The PDK used here is IHP SG13G2 with a modified .lib file: the timing, capacitance and power values were changed, while the .lef, .gds and wire RC files are unchanged. All results below are for the modified .lib, and differ from what the original PDK gives.

**src/rtl/isa_pkg.sv**
```systemverilog
// isa_pkg: instruction-set constants shared by the program loader and the control decoder
package isa_pkg;
   // Field layout of the 16-bit instruction word: opcode [15:12], operand [11:0]
   localparam int OPC_W   = 4;
   localparam int OPR_W   = 12;
   localparam int OPC_LSB = 12;
   localparam int OPR_LSB = 0;

   localparam logic [OPC_W-1:0] OP_RESULT = 4'd0;
   localparam logic [OPC_W-1:0] OP_MOVE   = 4'd1;
   localparam logic [OPC_W-1:0] OP_ADD    = 4'd2;
   localparam logic [OPC_W-1:0] OP_SUB    = 4'd3;
   localparam logic [OPC_W-1:0] OP_JBI    = 4'd4;
   localparam logic [OPC_W-1:0] OP_AND    = 4'd5;
   localparam logic [OPC_W-1:0] OP_OR     = 4'd6;
   localparam logic [OPC_W-1:0] OP_XOR    = 4'd7;
   localparam logic [OPC_W-1:0] OP_SHIFT  = 4'd8;
   localparam logic [OPC_W-1:0] OP_CMP    = 4'd9;
   localparam logic [OPC_W-1:0] OP_BRANCH = 4'd10;
   localparam logic [OPC_W-1:0] OP_LOAD   = 4'd11;
   localparam logic [OPC_W-1:0] OP_STORE  = 4'd12;
   localparam logic [OPC_W-1:0] OP_CALL   = 4'd13;
   localparam logic [OPC_W-1:0] OP_RETURN = 4'd14;
   localparam logic [OPC_W-1:0] OP_BAD    = 4'd15;

   localparam logic [OPR_W-1:0] RES_HALT   = 12'd0;
   localparam logic [OPR_W-1:0] RES_OUT    = 12'd1;
   localparam logic [OPR_W-1:0] RES_ZERO   = 12'd2;
   localparam logic [OPR_W-1:0] RES_CARRY  = 12'd3;
   localparam logic [OPR_W-1:0] RES_BRANCH = 12'd4;

   localparam logic [OPR_W-1:0] JB_INIT = 12'd0;
   localparam logic [OPR_W-1:0] JB_FWD  = 12'd1;
   localparam logic [OPR_W-1:0] JB_BACK = 12'd2;

   localparam logic [OPC_W+OPR_W-1:0] HALT_WORD = {OP_RESULT, RES_HALT};

   typedef enum logic [1:0] {
      ERR_NONE     = 2'd0,
      ERR_ILLEGAL  = 2'd1,
      ERR_OVERFLOW = 2'd2
   } err_e;

   typedef struct packed {
      logic [OPC_W-1:0] opcode;
      logic [OPR_W-1:0] operand;
   } instr_t;

   // A request the decoder would reject: reserved opcode or out-of-range sub-select
   function automatic logic is_illegal(input logic [OPC_W-1:0] opc, input logic [OPR_W-1:0] opr);
      return opc == OP_BAD || (opc == OP_RESULT && opr > RES_BRANCH) || (opc == OP_JBI && opr > JB_BACK);
   endfunction
endpackage

```
**src/rtl/sync_fifo.sv**
```systemverilog
// sync_fifo: small synchronous FIFO with flush; push and pop may coincide even when full
module sync_fifo #(
   parameter int WIDTH = 16,
   parameter int DEPTH = 4
) (
   input  logic             clk,
   input  logic             rst_n,
   input  logic             push,
   input  logic             pop,
   input  logic             flush,
   input  logic [WIDTH-1:0] wdata,
   output logic [WIDTH-1:0] rdata,
   output logic             full,
   output logic             empty
);
   localparam int AW = $clog2(DEPTH);

   logic [WIDTH-1:0] mem [DEPTH];
   logic [AW:0]      wp, rp;

   assign empty = wp == rp;
   assign full  = wp[AW] != rp[AW] && wp[AW-1:0] == rp[AW-1:0];
   assign rdata = mem[rp[AW-1:0]];

   // Pointers carry an extra wrap bit so full and empty are distinguishable
   always_ff @(posedge clk or negedge rst_n) begin
      if (!rst_n) begin
         wp <= '0;
         rp <= '0;
      end else if (flush) begin
         wp <= '0;
         rp <= '0;
      end else begin
         if (push) wp <= wp + 1'b1;
         if (pop) rp <= rp + 1'b1;
      end
   end

   // Storage needs no reset; a slot is only read after it has been written
   always_ff @(posedge clk) begin
      if (push && !flush) mem[wp[AW-1:0]] <= wdata;
   end
endmodule

```
**src/rtl/imem_program_loader.sv**
```systemverilog
// imem_program_loader: checks, packs and streams instruction requests into instruction memory
module imem_program_loader
   import isa_pkg::*;
#(
   parameter int ADDR_W     = 8,
   parameter int FIFO_DEPTH = 4,
   parameter int INSTR_W    = 16
) (
   input  logic               clk,
   input  logic               rst_n,
   input  logic               start,
   input  logic [ADDR_W-1:0]  base_addr,
   input  logic               in_valid,
   output logic               in_ready,
   input  logic [3:0]         in_opcode,
   input  logic [11:0]        in_operand,
   output logic               imem_we,
   output logic [ADDR_W-1:0]  imem_addr,
   output logic [INSTR_W-1:0] imem_wdata,
   output logic               busy,
   output logic               done,
   output logic               err,
   output logic [1:0]         err_code,
   output logic [ADDR_W:0]    count
);
   localparam logic [1:0] S_IDLE  = 2'd0;
   localparam logic [1:0] S_LOAD  = 2'd1;
   localparam logic [1:0] S_DRAIN = 2'd2;

   logic [1:0]         state;
   logic [ADDR_W-1:0]  wr_addr;
   logic               top_written;
   logic               fifo_full, fifo_empty;
   logic               accept, illegal, is_halt, pending, ovf, push, flush;
   logic [INSTR_W-1:0] head;
   instr_t             req;

   assign req        = '{opcode: in_opcode, operand: in_operand};
   assign busy       = state != S_IDLE;
   assign in_ready   = state == S_LOAD && !fifo_full;
   assign accept     = in_valid && in_ready;
   assign illegal    = is_illegal(in_opcode, in_operand);
   assign is_halt    = req == HALT_WORD;
   // Once the last address has been written, any further pending word is an overflow, never a wrap
   assign pending    = busy && !fifo_empty;
   assign ovf        = pending && top_written;
   assign imem_we    = pending && !top_written;
   assign imem_addr  = wr_addr;
   assign imem_wdata = head;
   assign push       = accept && !illegal && !ovf;
   assign flush      = ovf || (accept && illegal);

   sync_fifo #(.WIDTH(INSTR_W), .DEPTH(FIFO_DEPTH)) u_fifo (
      .clk   (clk),
      .rst_n (rst_n),
      .push  (push),
      .pop   (imem_we),
      .flush (flush),
      .wdata (req),
      .rdata (head),
      .full  (fifo_full),
      .empty (fifo_empty)
   );

   // Load sequencing: overflow beats everything, an illegal request aborts, the halt word ends the load
   always_ff @(posedge clk or negedge rst_n) begin
      if (!rst_n) begin
         state       <= S_IDLE;
         wr_addr     <= '0;
         top_written <= 1'b0;
         count       <= '0;
         done        <= 1'b0;
         err         <= 1'b0;
         err_code    <= ERR_NONE;
      end else begin
         done <= 1'b0;
         if (state == S_IDLE) begin
            if (start) begin
               state       <= S_LOAD;
               wr_addr     <= base_addr;
               top_written <= 1'b0;
               count       <= '0;
               err         <= 1'b0;
               err_code    <= ERR_NONE;
            end
         end else if (ovf) begin
            state    <= S_IDLE;
            err      <= 1'b1;
            err_code <= ERR_OVERFLOW;
         end else begin
            if (imem_we) begin
               wr_addr     <= wr_addr + 1'b1;
               count       <= count + 1'b1;
               top_written <= &wr_addr;
               if (head == HALT_WORD) begin
                  done  <= 1'b1;
                  state <= S_IDLE;
               end
            end
            if (accept && illegal) begin
               state    <= S_IDLE;
               err      <= 1'b1;
               err_code <= ERR_ILLEGAL;
            end else if (accept && is_halt) begin
               state <= S_DRAIN;
            end
         end
      end
   end
endmodule

```
**config.mk**
```make
export PLATFORM = ihp-sg13g2
export DESIGN_NAME = imem_program_loader
export DESIGN_NICKNAME = d
export VERILOG_FILES = /design/src/rtl/isa_pkg.sv /design/src/rtl/sync_fifo.sv /design/src/rtl/imem_program_loader.sv
export SDC_FILE = /design/constraint.sdc
export NUM_CORES = 1
export LEC_CHECK = 0
export BUFFER_PORTS_ARGS = -buffer_cell sg13g2_buf_2
export CAP_MARGIN = 20
export CELL_PAD_IN_SITES_DETAIL_PLACEMENT = 1
export CELL_PAD_IN_SITES_GLOBAL_PLACEMENT = 1
export CORE_ASPECT_RATIO = 1.1
export CORE_MARGIN = 20
export CORE_UTILIZATION = 30
export DETAILED_ROUTE_END_ITERATION = 10
export LIB_FILES = /design/modified/sg13g2_stdcell_typ_1p20V_25C.lib
export PLACE_DENSITY = 0.66
export SYNTH_ARGS = -nofsm -noshare
export SYNTH_HDL_FRONTEND = slang
export SYNTH_HIERARCHICAL = 1
export SYNTH_SLANG_ARGS = --single-unit
```
**constraint.sdc**
```tcl
create_clock -name clk -period 1.7 [get_ports clk]
set_input_delay 0.085 -clock clk [delete_from_list [all_inputs] [get_ports clk]]
set_output_delay 0.085 -clock clk [all_outputs]
set_load 0.1 [all_outputs]
```
**ihp-sg13g2_excerpts/config.mk**
```make
# Excerpt of ihp-sg13g2/config.mk
# A value set with ?= is a default, which the design's own settings replace.
export DONT_USE_CELLS += \
sg13g2_lgcp_1 \
sg13g2_sighold \
sg13g2_slgcp_1 \
sg13g2_dfrbp_2
export CORE_MARGIN ?= 17.5
export PLACE_DENSITY ?= 0.65
export MIN_ROUTING_LAYER    ?= Metal2
export MAX_ROUTING_LAYER    ?= Metal5
```
**ihp-sg13g2_excerpts/tech.lef**
```lef
# Excerpt of ihp-sg13g2/lef/sg13g2_tech.lef
LAYER Metal2
  TYPE ROUTING ;
  DIRECTION VERTICAL ;
  PITCH 0.48 ;
  WIDTH 0.20 ;
END Metal2
LAYER Metal3
  TYPE ROUTING ;
  DIRECTION HORIZONTAL ;
  PITCH 0.42 ;
  WIDTH 0.20 ;
END Metal3
LAYER Metal4
  TYPE ROUTING ;
  DIRECTION VERTICAL ;
  PITCH 0.48 ;
  WIDTH 0.20 ;
END Metal4
LAYER Metal5
  TYPE ROUTING ;
  DIRECTION HORIZONTAL ;
  PITCH 0.42 ;
  WIDTH 0.20 ;
END Metal5
# Excerpt of ihp-sg13g2/lef/sg13g2_stdcell.lef
SITE CoreSite
  CLASS CORE ;
  SIZE 0.48 BY 3.78 ;
END CoreSite
```
**ihp-sg13g2_excerpts/setRC.tcl**
```tcl
# Excerpt of ihp-sg13g2/setRC.tcl
# Resistance in kohm and capacitance in pF, per um of wire. Final timing uses extracted values instead.
set_layer_rc -layer Metal2 -resistance 2.53519E-03 -capacitance 1.69121E-04
set_layer_rc -layer Metal3 -resistance 1.54329E-03 -capacitance 1.82832E-04
set_layer_rc -layer Metal4 -resistance 6.31424E-04 -capacitance 1.66454E-04
set_layer_rc -layer Metal5 -resistance 6.84051E-04 -capacitance 8.57431E-05
set_wire_rc -signal -resistance 2.07259E-03 -capacitance 1.73072E-04
set_wire_rc -clock -resistance 2.48603E-03 -capacitance 1.44812E-04
```
**ihp-sg13g2_excerpts/modified/cells.lib**
```liberty
/* modified .lib (not the original values) */
/* An excerpt, not the whole library; the values are the modified ones that the flow read. It holds,
   for a selection of cell families, the type with the most total area after synthesis (run 1). Some
   cells of the worst setup path after layout (run 1) are included. Some of that path's arcs have
   their delay table, with only the index points near the path's slews and loads. Where several
   tables fit an arc's edges, the slowest sets its delay; tables that set no delay on this path are
   left out. The other tables are samples, cut to their first index points. Other cells, attributes
   and tables are omitted. */
/* /design/modified/sg13g2_stdcell_typ_1p20V_25C.lib (modified) */
library (sg13g2_stdcell_typ_1p20V_25C) {
  delay_model : table_lookup;
  capacitive_load_unit (1,pf);
  leakage_power_unit : "1pW";
  time_unit : "1ns";
  voltage_unit : "1V";
  nom_voltage : 1.2;
  power_lut_template (POWER_7x7ds1) {
    variable_1 : input_transition_time;
    variable_2 : total_output_net_capacitance;
  }
  lu_table_template (TIMING_DELAY_7x7ds1) {
    variable_1 : input_net_transition;
    variable_2 : total_output_net_capacitance;
  }
  power_lut_template (passive_POWER_7x1ds1) {
    variable_1 : input_transition_time;
  }
  cell (sg13g2_a21o_1) {
    area : 12.7008;
    cell_leakage_power : 63.3184;
    pin (X) {
      direction : "output";
      function : "((A1*A2)+B1)";
      max_capacitance : 0.3;
    }
    pin (A1) {
      direction : "input";
      capacitance : 0.00201101;
    }
    pin (A2) {
      direction : "input";
      capacitance : 0.00207743;
    }
    pin (B1) {
      direction : "input";
      capacitance : 0.00194741;
    }
  }
  cell (sg13g2_a221oi_1) {
    area : 14.5152;
    pin (Y) {
      direction : "output";
      function : "!((A1*A2)+(B1*B2)+C1)";
      max_capacitance : 0.3;
      timing () {
        related_pin : "B1";
        timing_sense : negative_unate;
        timing_type : combinational;
        when : "(A1 * !A2 * B2 * !C1)";
        cell_fall (TIMING_DELAY_7x7ds1) {
          index_1 ("0.0966, 0.174, 0.3294");
          index_2 ("0.001, 0.0234");
          values ( \
            "0.0579264, 0.13715", \
            "0.0729824, 0.165165", \
            "0.0939532, 0.209794" \
          );
        }
      }
    }
    pin (A1) {
      direction : "input";
      capacitance : 0.00219525;
    }
    pin (A2) {
      direction : "input";
      capacitance : 0.00222183;
    }
    pin (B1) {
      direction : "input";
      capacitance : 0.00216415;
    }
    pin (B2) {
      direction : "input";
      capacitance : 0.00223524;
    }
    pin (C1) {
      direction : "input";
      capacitance : 0.00211337;
    }
  }
  cell (sg13g2_and3_1) {
    area : 12.7008;
    cell_leakage_power : 108.53;
    pin (X) {
      direction : "output";
      function : "(A*B*C)";
      max_capacitance : 0.3;
      timing () {
        related_pin : "A";
        timing_sense : positive_unate;
        timing_type : combinational;
        cell_rise (TIMING_DELAY_7x7ds1) {
          index_1 ("0.0186, 0.0966");
          index_2 ("0.001, 0.0234");
          values ( \
            "0.0952944, 0.175438", \
            "0.129002, 0.209687" \
          );
        }
      }
    }
    pin (A) {
      direction : "input";
      capacitance : 0.00291608;
    }
    pin (B) {
      direction : "input";
      capacitance : 0.00289157;
    }
    pin (C) {
      direction : "input";
      capacitance : 0.00290085;
    }
  }
  cell (sg13g2_buf_1) {
    area : 7.2576;
    pin (X) {
      direction : "output";
      function : "A";
      max_capacitance : 0.3;
      timing () {
        related_pin : "A";
        timing_sense : positive_unate;
        timing_type : combinational;
        cell_rise (TIMING_DELAY_7x7ds1) {
          index_1 ("0.0186, 0.0966, 0.174");
          index_2 ("0.0234, 0.039, 0.0648");
          values ( \
            "0.129153, 0.177958, 0.258517", \
            "0.167135, 0.21602, 0.296453", \
            "0.191272, 0.240064, 0.320632" \
          );
        }
      }
    }
    pin (A) {
      direction : "input";
      capacitance : 0.00181071;
    }
  }
  cell (sg13g2_buf_8) {
    area : 23.5872;
    cell_leakage_power : 277.076;
    pin (X) {
      direction : "output";
      function : "A";
      max_capacitance : 2.4;
    }
    pin (A) {
      direction : "input";
      capacitance : 0.00685262;
    }
  }
  cell (sg13g2_dfrbpq_1) {
    area : 48.9888;
    cell_leakage_power : 214.417;
    pin (Q) {
      direction : "output";
      function : "IQ";
      max_capacitance : 0.3;
      timing () {
        related_pin : "CLK";
        timing_sense : non_unate;
        timing_type : rising_edge;
        cell_rise (TIMING_DELAY_7x7ds1) {
          index_1 ("0.0186, 0.0966");
          index_2 ("0.001, 0.0234");
          values ( \
            "0.106292, 0.150658", \
            "0.13184, 0.176597" \
          );
        }
      }
    }
    pin (CLK) {
      direction : "input";
      capacitance : 0.00274198;
      internal_power () {
        rise_power (passive_POWER_7x1ds1) {
          index_1 ("0.0186, 0.0966");
          values ( \
            "0.0115991, 0.0111935" \
          );
        }
      }
    }
    pin (D) {
      direction : "input";
      capacitance : 0.00140542;
    }
    pin (RESET_B) {
      direction : "input";
      capacitance : 0.00503579;
    }
    ff (IQ,IQN) {
      clear : "RESET_B'";
      clocked_on : "CLK";
      next_state : "D";
    }
  }
  cell (sg13g2_inv_1) {
    area : 5.4432;
    cell_leakage_power : 32.7617;
    pin (Y) {
      direction : "output";
      function : "!(A)";
      max_capacitance : 0.3;
      timing () {
        related_pin : "A";
        timing_sense : negative_unate;
        timing_type : combinational;
        cell_rise (TIMING_DELAY_7x7ds1) {
          index_1 ("0.0186, 0.0966, 0.174");
          index_2 ("0.001, 0.0234");
          values ( \
            "0.0238551, 0.0984804", \
            "0.0462067, 0.14776", \
            "0.0573728, 0.186795" \
          );
        }
      }
    }
    pin (A) {
      direction : "input";
      capacitance : 0.0025807;
    }
  }
  cell (sg13g2_mux2_1) {
    area : 18.144;
    cell_leakage_power : 209.388;
    pin (X) {
      direction : "output";
      function : "(!S*A0)+(S*A1)";
      max_capacitance : 0.3;
      timing () {
        related_pin : "S";
        timing_sense : negative_unate;
        timing_type : combinational;
        when : "(A0 * !A1)";
        cell_fall (TIMING_DELAY_7x7ds1) {
          index_1 ("0.0966, 0.174, 0.3294");
          index_2 ("0.001, 0.0234, 0.039");
          values ( \
            "0.190911, 0.264177, 0.304413", \
            "0.214525, 0.28766, 0.328062", \
            "0.248398, 0.321637, 0.361928" \
          );
        }
      }
      internal_power () {
        related_pin : "S";
        rise_power (POWER_7x7ds1) {
          index_1 ("0.0186, 0.0966");
          index_2 ("0.001, 0.0234, 0.039");
          values ( \
            "0.0108014, 0.0112543, 0.011287", \
            "0.0106927, 0.0111226, 0.0111921" \
          );
        }
      }
    }
    pin (A0) {
      direction : "input";
      capacitance : 0.00258591;
    }
    pin (A1) {
      direction : "input";
      capacitance : 0.00268269;
    }
    pin (S) {
      direction : "input";
      capacitance : 0.00469679;
    }
  }
  cell (sg13g2_nand2_1) {
    area : 7.2576;
    cell_leakage_power : 63.3716;
    pin (Y) {
      direction : "output";
      function : "!(A*B)";
      max_capacitance : 0.3;
    }
    pin (A) {
      direction : "input";
      capacitance : 0.00225103;
    }
    pin (B) {
      direction : "input";
      capacitance : 0.00232293;
    }
  }
  cell (sg13g2_nand2b_2) {
    area : 14.5152;
    pin (Y) {
      direction : "output";
      function : "!(!A_N*B)";
      max_capacitance : 0.6;
      timing () {
        related_pin : "A_N";
        timing_sense : positive_unate;
        timing_type : combinational;
        cell_fall (TIMING_DELAY_7x7ds1) {
          index_1 ("0.0186, 0.0966");
          index_2 ("0.001, 0.0468");
          values ( \
            "0.0816872, 0.182586", \
            "0.118715, 0.219832" \
          );
        }
      }
    }
    pin (A_N) {
      direction : "input";
      capacitance : 0.00171575;
    }
    pin (B) {
      direction : "input";
      capacitance : 0.00438021;
    }
  }
  cell (sg13g2_nor2_1) {
    area : 7.2576;
    cell_leakage_power : 35.6571;
    pin (Y) {
      direction : "output";
      function : "!(A+B)";
      max_capacitance : 0.3;
    }
    pin (A) {
      direction : "input";
      capacitance : 0.00270621;
    }
    pin (B) {
      direction : "input";
      capacitance : 0.00259796;
    }
  }
  cell (sg13g2_nor4_2) {
    area : 21.7728;
    pin (Y) {
      direction : "output";
      function : "!(A+B+C+D)";
      max_capacitance : 0.6;
      timing () {
        related_pin : "C";
        timing_sense : negative_unate;
        timing_type : combinational;
        cell_rise (TIMING_DELAY_7x7ds1) {
          index_1 ("0.0186, 0.0966, 0.174");
          index_2 ("0.001, 0.0468");
          values ( \
            "0.0594682, 0.238229", \
            "0.0748573, 0.255209", \
            "0.085202, 0.270996" \
          );
        }
      }
    }
    pin (A) {
      direction : "input";
      capacitance : 0.0051254;
    }
    pin (B) {
      direction : "input";
      capacitance : 0.00508827;
    }
    pin (C) {
      direction : "input";
      capacitance : 0.00504813;
    }
    pin (D) {
      direction : "input";
      capacitance : 0.00492523;
    }
  }
  cell (sg13g2_o21ai_1) {
    area : 9.072;
    cell_leakage_power : 51.9224;
    pin (Y) {
      direction : "output";
      function : "!((A1+A2)*B1)";
      max_capacitance : 0.3;
      timing () {
        related_pin : "A1";
        timing_sense : negative_unate;
        timing_type : combinational;
        cell_rise (TIMING_DELAY_7x7ds1) {
          index_1 ("0.0186, 0.0966, 0.174");
          index_2 ("0.001, 0.0234");
          values ( \
            "0.0441154, 0.147594", \
            "0.0629299, 0.168981", \
            "0.0751634, 0.187285" \
          );
        }
      }
      internal_power () {
        related_pin : "B1";
        rise_power (POWER_7x7ds1) {
          index_1 ("0.0186, 0.0966");
          index_2 ("0.001, 0.0234, 0.039");
          values ( \
            "0.00236481, 0.00308194, 0.00307129", \
            "0.00215065, 0.00275236, 0.00280677" \
          );
        }
      }
    }
    pin (A1) {
      direction : "input";
      capacitance : 0.00374242;
    }
    pin (A2) {
      direction : "input";
      capacitance : 0.00370807;
    }
    pin (B1) {
      direction : "input";
      capacitance : 0.00356269;
    }
  }
  cell (sg13g2_or3_1) {
    area : 12.7008;
    cell_leakage_power : 84.1269;
    pin (X) {
      direction : "output";
      function : "(A+B+C)";
      max_capacitance : 0.3;
    }
    pin (A) {
      direction : "input";
      capacitance : 0.00293148;
    }
    pin (B) {
      direction : "input";
      capacitance : 0.00285622;
    }
    pin (C) {
      direction : "input";
      capacitance : 0.00271548;
    }
  }
  cell (sg13g2_or4_1) {
    area : 14.5152;
    pin (X) {
      direction : "output";
      function : "(A+B+C+D)";
      max_capacitance : 0.3;
      timing () {
        related_pin : "A";
        timing_sense : positive_unate;
        timing_type : combinational;
        cell_fall (TIMING_DELAY_7x7ds1) {
          index_1 ("0.0186, 0.0966");
          index_2 ("0.001, 0.0234, 0.039");
          values ( \
            "0.165829, 0.24323, 0.279776", \
            "0.189134, 0.266516, 0.303702" \
          );
        }
      }
    }
    pin (A) {
      direction : "input";
      capacitance : 0.00292427;
    }
    pin (B) {
      direction : "input";
      capacitance : 0.00282178;
    }
    pin (C) {
      direction : "input";
      capacitance : 0.00278476;
    }
    pin (D) {
      direction : "input";
      capacitance : 0.00269199;
    }
  }
  cell (sg13g2_tiehi) {
    area : 7.2576;
    cell_leakage_power : 45.8722;
    pin (L_HI) {
      direction : "output";
      function : "1";
    }
  }
  cell (sg13g2_xnor2_1) {
    area : 14.5152;
    cell_leakage_power : 116.86;
    pin (Y) {
      direction : "output";
      function : "!(A^B)";
      max_capacitance : 0.3;
      timing () {
        related_pin : "A";
        timing_sense : non_unate;
        timing_type : combinational;
        cell_rise (TIMING_DELAY_7x7ds1) {
          index_1 ("0.0186, 0.0966");
          index_2 ("0.001, 0.0234");
          values ( \
            "0.0402531, 0.137947", \
            "0.060634, 0.161751" \
          );
        }
      }
    }
    pin (A) {
      direction : "input";
      capacitance : 0.0047223;
    }
    pin (B) {
      direction : "input";
      capacitance : 0.00427418;
    }
  }
}
```
# results with the modified .lib
## Cells and area after synthesis (run 1), for the excerpt's cell types

Cells by type:

| cell | count | total area (um^2) |
|---|---|---|
| dfrbpq_1 | 94 | 4604.9 |
| mux2_1 | 64 | 1161.2 |
| o21ai_1 | 17 | 154.2 |
| nor2_1 | 20 | 145.2 |
| xnor2_1 | 9 | 130.6 |
| nand2_1 | 16 | 116.1 |
| a21o_1 | 8 | 101.6 |
| or3_1 | 6 | 76.2 |
| buf_8 | 3 | 70.8 |
| inv_1 | 13 | 70.8 |
| and3_1 | 4 | 50.8 |
| a221oi_1 | 3 | 43.5 |
| buf_1 | 3 | 21.8 |
| nor4_2 | 1 | 21.8 |
| nand2b_2 | 1 | 14.5 |
| or4_1 | 1 | 14.5 |
| tiehi | 1 | 7.3 |
| types not in the excerpt (20) | 84 | 1371.5 |
| all cells | 348 | 8177.3 |

## Slew, load and delay along the final worst setup path (run 1)

With extracted wires. A load is pins plus wire; the timer also models wire resistance, so a delay can differ from the table's value at that load.

- Path kind: input to register
- Arrival at the input port: 0.0850 ns

Arcs:

| cell | timing arc | edges | wire delay to the input (ns) | input slew (ns) | load (pF) | arc delay (ns) |
|---|---|---|---|---|---|---|
| dlygate4sd3_1 | A->X | fall->fall | 0.0000 | 0.0000 | 0.0028 | 0.3977 |
| buf_2 | A->X | fall->fall | 0.0000 | 0.0409 | 0.0230 | 0.1131 |
| or4_1 | A->X | fall->fall | 0.0004 | 0.0531 | 0.0094 | 0.2052 |
| nor4_2 | C->Y | fall->rise | 0.0001 | 0.0541 | 0.0208 | 0.1440 |
| a221oi_1 | B1->Y | rise->fall | 0.0006 | 0.1473 | 0.0089 | 0.0986 |
| or2_1 | B->X | fall->fall | 0.0001 | 0.0788 | 0.0050 | 0.1089 |
| nand2b_2 | A_N->Y | fall->fall | 0.0000 | 0.0301 | 0.0219 | 0.1330 |
| nor3_2 | C->Y | fall->rise | 0.0003 | 0.0898 | 0.0139 | 0.0827 |
| buf_1 | A->X | rise->rise | 0.0001 | 0.0817 | 0.0437 | 0.2229 |
| mux2_1 | S->X | rise->fall | 0.0007 | 0.2050 | 0.0036 | 0.2299 |

- Data arrival time: 1.8233 ns
- Required time: 1.9319 ns
- Path slack: 0.1086 ns

# results with the modified .lib
==> results of run 1 <==
repair_timing:
action | in CTS | in global routing
setup endpoints to repair | 0 | 12
hold buffers | 11 | 3
resized for setup | 0 | 4
hold endpoints to repair | 12 | 9
synthesized netlist by cell type (all sizes together), types with 3 or more instances:
library cell,number
mux4,16
nand3,8
nor2,21
mux2,64
nand4,4
dfrbpq,94
and3,5
and2,5
inv,14
xnor2,9
nor4,6
nor3,9
a21oi,10
o21ai,17
buf,14
a21o,8
a221oi,3
xor2,5
nand2,16
or3,6
a22oi,4
state kept, by name (all words and copies together) (netlist names):
signal and cells:
count 9, done 1, err 1, err_code 2, imem_addr 8, state 2
top_written 1, u_fifo/mem 64, u_fifo/rp 3, u_fifo/wp 3
metal layers:
metal,up-vias,routed length [um]
Metal5,-,0
Metal4,0,80
Metal2,1479,9160
Metal3,16,7700
Metal1,1657,-
cell families after synthesis:
group | after synthesis | synth area share [%]
flops | 94 | 56.3
simple gates | 89 | 10.6
mux | 80 | 21.7
compound gates | 42 | 5.30
buf+inv | 28 | 3.59
xor+xnor | 14 | 2.49
other cells | 1 | 0.0888
cell type report:
| cell class | instances | area (um^2) | area share [%] |
|---|---|---|---|
| timing repair buffer | 113 | 1080 | 10.5 |
| clock buffer | 19 | 778 | 7.57 |
| sequential | 94 | 4600 | 44.8 |
| multi-input combinational | 225 | 3270 | 31.8 |
| tie | 64 | 464 | 4.52 |
| inverter | 14 | 81.6 | 0.794 |
report_power, final:
| part | total, mW | internal [mW] | switching, mW |
|---|---|---|---|
| clock | 2.09 | 1.48 | 0.615 |
| sequential | 5.02 | 4.60 | 0.416 |
| combinational | 5.13 | 1.95 | 3.18 |
metrics by stage:
step	util, %	setup WS (ps)	hold WS, ps	cell area, um^2
after floorplan	-	125	151	8630
after global placement	34.7	160	196	9270
after detailed placement	34.7	145	205	9270
after CTS	38.3	38.9	1.52	10200
after global routing	38.5	8.54	0.866	10300
final	38.5	109	16.5	10300
path summary, 6_finish.rpt:
check / to / slack, ps
max: u_fifo/mem[3][13]$_DFFE_PP_ / 110
min: u_fifo/mem[1][11]$_DFFE_PP_ / 20
max reg2reg: imem_addr[1]$_DFFE_PN0P_ / 150
min reg2reg: err_code[0]$_DFFE_PN0P_ / 210
max in group asynchronous: u_fifo/rp[1]$_DFFE_PN0P_ / 990
min in group asynchronous: err_code[1]$_DFFE_PN0P_ / 370
critical path: cells and delay by family:
kind                   cells  cell delay [ps]
AO/OA/AOI/OAI              1              100
buffers and inverters      3              730
multiplexers               1              230
AND/OR/NAND/NOR            5              670
==> results.md, run 1 <==
- Status: finished with violations
- Failing checks: fanout limit
- Initial antenna violation count: 0
- Post-synth top area cell: dfrbpq_1
- Max Cap Violations: 0
- Critical path's slowest cell: dlygate4sd3_1
- Synthesized area: slightly above 8000 um^2
- Peak supply drop: slightly below 10 mV
- Via count: between 3000 and 4000
- # setup viols final: 0
- Setup Crit Path Kind: in -> reg
- Root Buffer: buf_8
- Vias in the first global route: 3432
- Synth area leaders: dfrbpq_1 (56%), mux2_1 (14%), mux4_1 (7.5%), o21ai_1 (1.9%), nor2_1 (1.8%)
- Total gr overflow: 0
- Clock Latency Late Sink: a little over 300 ps
- Port bufs: 67
- Post CTS Setup Buffer Count: 0
- Avg Inst Size Synth: about 23 um^2
- CP startpoint kind: input port
- Yosys cell types: 37
- Nets: roughly 560
- Die H: 213 um
- Global placer's final weighted congestion: between 0.5 and 0.6
- Worst Reg-to-Reg Cells: 9
- Pre-Repair DR Iteration Count: 4
- Share of cells above drive strength 1: between 10% and 20%
- Worst Max-Slew Pin Slew: between 300 and 400 ps
- Routed wire length: approximately 17 mm
- Worst hold path depth: 2
- Antenna diodes: 0
- Slew HR: 86.8%
- Core area: between 20000 and 30000 um^2
- Cell Count, Final, Fillers Out: roughly 530
- Arrival time worst endpoint: between 1500 and 2000 ps
- Synth warn: 4
- Clock skew: between 10 and 15 ps
- Area growth from synthesis to layout: 25.8%
- CTS Buf Count: 17
- Top_reg_cell synth: dfrbpq_1
- Worst Path Required: about 1900 ps
- Leakage: 797 nW
- Post-synth top area share: a little under three fifths
- Placed insts: approximately 500
- Hold Fails Final Rpt: 0
- CTS tree: built
- Clock sinks: 94
- Initial DRC Count: just under 100
- Critical Path Fanout Max: 5
- Post-DP HPWL: between 10 and 15 mm
- Top Usage Layer GRT: Metal2
- Tmin final: 1590 ps
- PwrDens: approximately 1200 nW/um^2
- Clock tree buffer depth: 2
- Worst hold path type: in -> reg
- Metal4 usage: 0%
- H-tree Lvls: 4
- Sequential share of the synthesized area: between 50% and 60%
- Peak per-stage delay on the critical path: about 400 ps
- Metal2 Track Usage GR: a little over an eighth
- Max-fanout violation count: 1
- Fmax achieved: 0.628 GHz
- Drt wl/cell: between 30 and 40 um
- Syn Inst Count: between 300 and 400
- Power, Total: around 12 mW
- Commonest non-fill, non-tap cell in the layout: dfrbpq_1
- Die area: between 40000 and 50000 um^2
- Crit path from: in_operand[8]
- RR Startpoint: u_fifo/rp[0]$_DFFE_PN0P_
- Clock-pin slew on the worst setup and hold paths: roughly 30 ps
- Top Ports: 68
- Die Wd: between 150 and 200 um
- First-pass GRT wire length: about 25 mm
- Crit path cell chain: dlygate4sd3_1, buf_2, or4_1, nor4_2, a221oi_1, or2_1, nand2b_2, nor3_2, buf_1, mux2_1
- Most frequent cells in the layout: dfrbpq_1 (94), buf_2 (70), mux2_1 (64), tiehi (64), buf_1 (28)
- Critical Path End Type: flip-flop
- Starting Density: a little under a third
- DRC Markers: 0
- Post-synthesis register bit count: 94
- Pin count of the biggest net entering global routing: 17
- Filler cell count: ~1800
- GRT Overall Usage: between 5 and 6%
- Vias per cell: approximately 6.0
- Antenna Violating Nets Remaining: 0
- Unrepaired setup endpoints after global routing: no
- Metal3 usage in global routing: 8.94%
- Slew Limit Fails: 0
- Final period util: a little over nine tenths
- Rows: 45
- Min-delay src: in_operand[11]
- Well tap count: 0
- TNS Setup: 0 ps
No activity file was read; power rests on OpenSTA's default activity.
==> run 2, diff against run 1 <==
Settings changed: PLACE_DENSITY 0.66 to 0.65, SYNTH_HIERARCHICAL 1 to unset.
# results with the modified .lib
==> run 2 against run 1 <==
  * The run still ends with fanout limit unresolved
  * Synthesized area up 8.6%
  * Sequential power about the same
  * First-iteration DRC count up 18%
  * Die area up 6.9%
  * Non-clock buffer count up 4
  * Critical path depth down 4
  * Synthesized cell count up 8.3%
  * Maximum frequency up 3.1%
  * Via count up 4.6%
  * Register-to-register slack better by 30 ps
  * Critical path type is now reg -> out
  * Highest routed layer is now Metal5
==> results.md, run 2 <==
- Status: finished with violations
- Failing checks: fanout limit
- Die H: 220 um (+3.4%)
- Core area: 29100 um^2 (+8.9%)
- Synth area leaders: dfrbpq_1 (52%), mux2_1 (15%), mux4_1 (6.9%), buf_8 (3.7%), buf_16 (3.1%)
- Top Usage Layer GRT: Metal2
- Max reg flops: 64 (unchanged)
- Critical Path Fanout Max: 8 (+3)
- Footprint of the multi-input gates: 3440 um^2 (+5.0%)
- Setup Crit Path Kind: reg -> out
- First-pass GRT wire length: 26.7 mm (+5.6%)
- PwrDens: 1170 nW/um^2 (-1.6%)
- CTS tree: built
- Worst Path Required: 1620 ps (-310 ps)
- Root Buffer: buf_8
- Hold Buf Count CTS: 15 (+4)
- Clock Latency Late Sink: 310 ps (about the same)
- Post-synth top area share: 51.9% (-4.4 points)
- Post-DP HPWL: 13.8 mm (+4.8%)
- Most frequent cells in the layout: dfrbpq_1 (94), mux2_1 (72), buf_2 (72)
- Clock tree buffer depth: 2 (unchanged)
- Drt wl/cell: 32.5 um (+1.4%)
- Syn Inst Count: 377 (+8.3%)
- Die Wd: 204 um (+3.3%)
- Antenna Violating Nets Remaining: 0 (unchanged)
- Clock-pin slew on the worst setup and hold paths: 30 ps (about the same)
- Share of cells above drive strength 1: 18.9% (+0.14 points)
- Critical Path End Type: output port
- Global placer's final weighted congestion: 0.522 (+0.12%)
- Post-synthesis register bit count: 94 (unchanged)
- Worst hold path type: in -> reg
- Via count: 3296 (+4.6%)
- Initial DRC Count: 116 (+18%)
- Starting Density: 30.5% (-0.099 points)
- Routed wire length: 17.6 mm (+3.7%)
- Synthesized area: 8880 um^2 (+8.6%)
- Slew Limit Fails: 0 (unchanged)
- Yosys cell types: 38 (+2.7%)
- Most frequent cells after synthesis: dfrbpq_1 (94), mux2_1 (72), nor2_1 (18)
- Metal4 WL: 328 um (+310%)
- CP startpoint kind: flip-flop
- Placed insts: 506 (+2.0%)
- Rows: 47 (+4.4%)
- Metal2 Track Usage GR: 13.8% (+0.30 points)
- Worst hold slack: 25.3 ps (+8.82 ps)
- Wire length on Metal3: 7.71 mm (+0.13%)
- Sequential share of the synthesized area: 51.9% (-4.4 points)
- Metal2 wire length: 9.52 mm (+4.0%)
- Final period util: 90.8% (-2.8 points)
- Die area: 45000 um^2 (+6.9%)
- Clock skew: 7.04 ps (-4.61 ps)
- CTS Buf Count: 17 (unchanged)
- Slew HR: 86.7% (about the same)
- DRC Markers: 0 (unchanged)
- Post CTS Setup Buffer Count: 0 (unchanged)
- Leakage: 899 nW (+13%)
- Peak supply drop: 24.6 mV (+150%)
- Arrival time worst endpoint: 1460 ps (-360 ps)
- Port bufs: 67 (unchanged)
- Commonest non-fill, non-tap cell in the layout: dfrbpq_1
- Clock sinks: 94 (unchanged)
- Vias per cell: 6.09 (+2.2%)
- Metal4 usage: 0% (unchanged)
- Vias in the first global route: 3693 (+7.6%)
- Metal3 usage in global routing: 8.32% (-0.62 points)
- Antenna diodes: 0 (unchanged)
- Total gr overflow: 0 (unchanged)
- Max-fanout violation count: 1 (unchanged)
- H-tree Lvls: 4 (unchanged)
- Well tap count: 0 (unchanged)
- Avg Inst Size Synth: 23.5 um^2 (+0.21%)
- # setup viols final: 0 (unchanged)
- Worst Max-Slew Pin Slew: 333 ps (+1.20 ps)
- Sequential Area: 4600 um^2 (unchanged)
- Max Cap Violations: 0 (unchanged)
- TNS Setup: 0 ps (unchanged)
- Count leader, synth: dfrbpq_1
- Unrepaired setup endpoints after global routing: no
- Area growth from synthesis to layout: 18.3%
- Filler cell count: 1954 (+12%)
- Initial antenna violation count: 0 (unchanged)
- Post-synth top area cell: dfrbpq_1
- Top_reg_cell synth: dfrbpq_1
- Nets: 569 (+2.2%)
- Fmax achieved: 0.648 GHz (+3.1%)
- # resized after CTS: 0 (unchanged)
- Top Ports: 68 (unchanged)
- Synth warn: 1 (-3)
- GRT Overall Usage: 5.37% (-0.11 points)
- Hold Fails Final Rpt: 0 (unchanged)
- Tmin final: 1540 ps (-48.2 ps)
- Pin count of the biggest net entering global routing: 17 (unchanged)
- Cell Count, Final, Fillers Out: 541 (+2.3%)
- Pre-Repair DR Iteration Count: 5 (+1)
-- run 2: logic make-up after synthesis --
group,after synthesis,synth area share [%]
multiplexers,88,21.6
flip-flops,94,51.9
AO/OA/AOI/OAI,33,4.09
AND/OR/NAND/NOR,98,11.3
buffers and inverters,52,9.32
XOR/XNOR,11,1.80
other,1,0.0818
-- run 2: report_power, final --
group,switching (mW),total [mW],internal [mW]
sequential,0.442,5.05,4.60
combinational,3.15,5.15,2.00
clock,0.620,2.10,1.48
-- run 2: worst paths after layout --
kind,from,slack (ps),to,cells past startpoint
worst min register to register,err_code[1]$_DFFE_PN0P_,210,err_code[1]$_DFFE_PN0P_,2
min in group asynchronous,rst_n,370,top_written$_DFFE_PN0P_,2
worst max-delay path,u_fifo.rp[1]$_DFFE_PN0P_,160,imem_we,6
worst min-delay path,in_operand[5],30,u_fifo.mem[1][5]$_DFFE_PP_,2
worst max register to register,u_fifo.rp[1]$_DFFE_PN0P_,180,imem_addr[1]$_DFFE_PN0P_,8
max in group asynchronous,rst_n,1000,count[1]$_DFFE_PN0P_,3
-- run 2: cell type report --
| type | instances | area share, % |
|---|---|---|
| flip-flops and latches | 94 | 43.8 |
| multi-input cells | 230 | 32.7 |
| repair buffers | 117 | 10.7 |
| clock buffers | 19 | 7.41 |
| tie cells | 64 | 4.42 |
| inverters | 17 | 0.898 |
-- run 2: per-stage QoR --
| stage | util (%) | total power [mW] | setup slack (ps) | cell area, um^2 |
|---|---|---|---|---|
| final | 36.1 | 12.3 | 157 | 10500 |
| after CTS | 36.1 | 12.4 | 117 | 10500 |
| after global routing | 36.1 | 12.8 | 35.0 | 10500 |
| after detailed placement | 32.6 | 10.2 | 143 | 9470 |
| after global placement | 32.6 | 10.1 | 134 | 9470 |
| after floorplan | - | 9.33 | 311 | 9340 |
-- run 2: metal layers --
metal | share of wire, % | vias up
Metal2 | 54 | 1542
Metal1 | - | 1713
Metal5 | 0.040 | -
Metal3 | 44 | 39
Metal4 | 1.9 | 2
-- run 2: worst max-delay path, stage by stage (launching register included) --
cell and delay, ps:
dfrbpq_1 190, xor2_1 160, nor3_2 80, or3_1 160, inv_2 80, buf_1 180, buf_2 290
==> run 3, diff against run 2 <==
Settings changed: MAX_ROUTING_LAYER set to Metal4.
# results with the modified .lib
==> run 3 against run 2 <==
  * The run still ends with fanout limit unresolved
  * Power about the same
  * Clock-buffer cell count unchanged
  * Via count down 1.1%
==> results.md, run 3 (synthesized netlist as in run 2, its figures left out) <==
- Status: finished with violations
- Failing checks: fanout limit
- Clock Latency Late Sink: 310 ps (about the same)
- Pint: 8.08 mW (about the same)
- Switch Pwr: 4.21 mW (-0.17%)
- Worst Max-Slew Pin Slew: 330 ps (-2.38 ps)
- Most frequent cells in the layout: dfrbpq_1 (94), mux2_1 (72), buf_2 (72)
- Pre-Repair DR Iteration Count: 4 (-1)
- Min-delay src: in_operand[5]
- Worst hold path depth: 2 (unchanged)
- Top Ports: 68 (unchanged)
- Footprint of the multi-input gates: 3440 um^2 (unchanged)
- Root Buffer: buf_8
- Port bufs: 67 (unchanged)
- Min-Delay Endpoint: u_fifo.mem[1][5]$_DFFE_PP_
- Critical Path End Type: flip-flop
- GRT Overall Usage: 7.46% (+2.1 points)
- Core area: 29100 um^2 (unchanged)
- CP startpoint kind: input port
- Filler cell count: 1954 (unchanged)
- Tmin final: 1550 ps (+11.6 ps)
- Clock skew: 5.72 ps (-1.31 ps)
- Leakage: 899 nW (unchanged)
- RR Startpoint: u_fifo.rp[1]$_DFFE_PN0P_
- Slew HR: 86.8% (+0.095 points)
- Unrepaired setup endpoints after global routing: no
- Max reg flops: 64 (unchanged)
- Cell mode on critical path: buf_2
- Pin count of the biggest net entering global routing: 17 (unchanged)
- RR Endpoint: imem_addr[1]$_DFFE_PN0P_
- Sequential Area: 4600 um^2 (unchanged)
- Finished Core Util: 36.1% (unchanged)
- Crit-path leading delay family: buffers and inverters
- DRC Markers: 0 (unchanged)
- Die area: 45000 um^2 (unchanged)
- Clock tree buffer depth: 2 (unchanged)
- Critical path's slowest cell: dlygate4sd3_1
- Die H: 220 um (unchanged)
- Max-fanout violation count: 1 (unchanged)
- Max Cap Violations: 0 (unchanged)
- CTS Buf Count: 17 (unchanged)
- Drt wl/cell: 32.4 um (-0.14%)
- Clock sinks: 94 (unchanged)
- Critical Path Fanout Max: 8 (unchanged)
- Well tap count: 0 (unchanged)
- Initial antenna violation count: 0 (unchanged)
- Post CTS Setup Buffer Count: 0 (unchanged)
- Setup Crit Path Kind: in -> reg
- Vias in the first global route: 3714 (+0.57%)
- Peak supply drop: 24.6 mV (-0.19%)
- Share of cells above drive strength 1: 18.9% (unchanged)
- Worst Reg-to-Reg Cells: 8 (unchanged)
- Antenna Violating Nets Remaining: 0 (unchanged)
- Arrival time worst endpoint: 1780 ps (+320 ps)
- TNS Setup: 0 ps (unchanged)
- Crit path cell chain: dlygate4sd3_1, buf_2, nor4_1, and3_1, a21oi_2, nor4_2, buf_2, mux2_1
- Peak per-stage delay on the critical path: 400 ps (+110 ps)
- Antenna diodes: 0 (unchanged)
- Routed wire length: 17.5 mm (-0.14%)
- Slew Limit Fails: 0 (unchanged)
- Sw Ratio: 34.2% (-0.037 points)
- Clock-pin slew on the worst setup and hold paths: 30 ps (about the same)
- PwrDens: 1170 nW/um^2 (about the same)
- Final period util: 91.5% (+0.68 points)
- Global placer's final weighted congestion: 0.646 (+24%)
- Clock share of power: 17.1% (about the same)
- CP bufs+invs: 3 (unchanged)
- Rows: 47 (unchanged)
- CTS tree: built
- Post-DP HPWL: 13.8 mm (unchanged)
- Hold Fails Final Rpt: 0 (unchanged)
- Reg power frac: 41.1% (about the same)
- Total gr overflow: 0 (unchanged)
- Area growth from synthesis to layout: 18.3% (unchanged)
- Die Wd: 204 um (unchanged)
- H-tree Lvls: 4 (unchanged)
- Commonest non-fill, non-tap cell in the layout: dfrbpq_1
- # setup viols final: 0 (unchanged)
- Nets: 569 (unchanged)
- Starting Density: 30.5% (unchanged)
- Power, Total: 12.3 mW (about the same)
- First-pass GRT wire length: 26.8 mm (+0.22%)
- Worst hold slack: 29.0 ps (+3.64 ps)
- Via count: 3259 (-1.1%)
- Worst hold path type: in -> reg
- Initial DRC Count: 118 (+1.7%)
- Fmax achieved: 0.643 GHz (-0.74%)
- Flop-to-flop setup slack: 180 ps (about the same)
- Combinational Power Share: 41.9% (about the same)
- Worst Path Required: 1920 ps (+300 ps)
- Vias per cell: 6.02 (-1.1%)
-- run 3: what timing repair did --
item                                   in CTS  in global routing
hold buffers                               15                  1
endpoints found under the hold margin      22                  1
gates resized for setup                     0                  0
-- run 3: power groups by stage --
stage	registers, mW	clock network (mW)	logic, mW
after floorplan	5.44	0	3.89
after global placement	5.05	0	5.09
after detailed placement	5.08	0	5.15
after CTS	5.06	2.14	5.21
after global routing	5.14	2.22	5.43
final	5.04	2.10	5.15
-- run 3: area by class of cell --
class | instances | area share (%)
clock buffers | 19 | 7.41
inverters | 17 | 0.898
multi-input cells | 230 | 32.7
flip-flops and latches | 94 | 43.8
tie cells | 64 | 4.42
repair buffers | 117 | 10.7
-- run 3: routing by layer --
layer / routed length, um / global-route usage [%] / vias to the layer above
Metal3: 7690 / 8.33 / 20
Metal5: 0 / - / -
Metal4: 183 / 0 / 0
Metal2: 9670 / 13.8 / 1529
Metal1: - / - / 1710
-- run 3: worst max-delay path by stage --
| stage | endpoint | slack, ps | cells past startpoint | startpoint |
|---|---|---|---|---|
| 2_1_floorplan | state[1]$_DFFE_PN0P_ | 310 | 7 | u_fifo.rp[0]$_DFFE_PN0P_ |
| 3_3_place_gp | state[1]$_DFFE_PN0P_ | 130 | 6 | u_fifo.rp[0]$_DFFE_PN0P_ |
| 3_5_place_dp | state[1]$_DFFE_PN0P_ | 140 | 6 | u_fifo.rp[0]$_DFFE_PN0P_ |
| 4_1_cts | state[1]$_DFFE_PN0P_ | 120 | 6 | u_fifo.rp[0]$_DFFE_PN0P_ |
| 5_1_grt | imem_we | 40 | 6 | u_fifo.rp[1]$_DFFE_PN0P_ |
| 6_report | u_fifo.mem[0][6]$_DFFE_PP_ | 150 | 8 | in_operand[9] |
-- run 3: per-stage QoR --
| step | cells | area (um^2) | setup slack [ps] |
|---|---|---|---|
| 2_1_floorplan | 440 | 9340 | 311 |
| 3_3_place_gp | 506 | 9470 | 134 |
| 3_5_place_dp | 506 | 9470 | 143 |
| 4_1_cts | 540 | 10500 | 117 |
| 5_1_grt | 541 | 10500 | 35.4 |
| 6_report | 541 | 10500 | 145 |
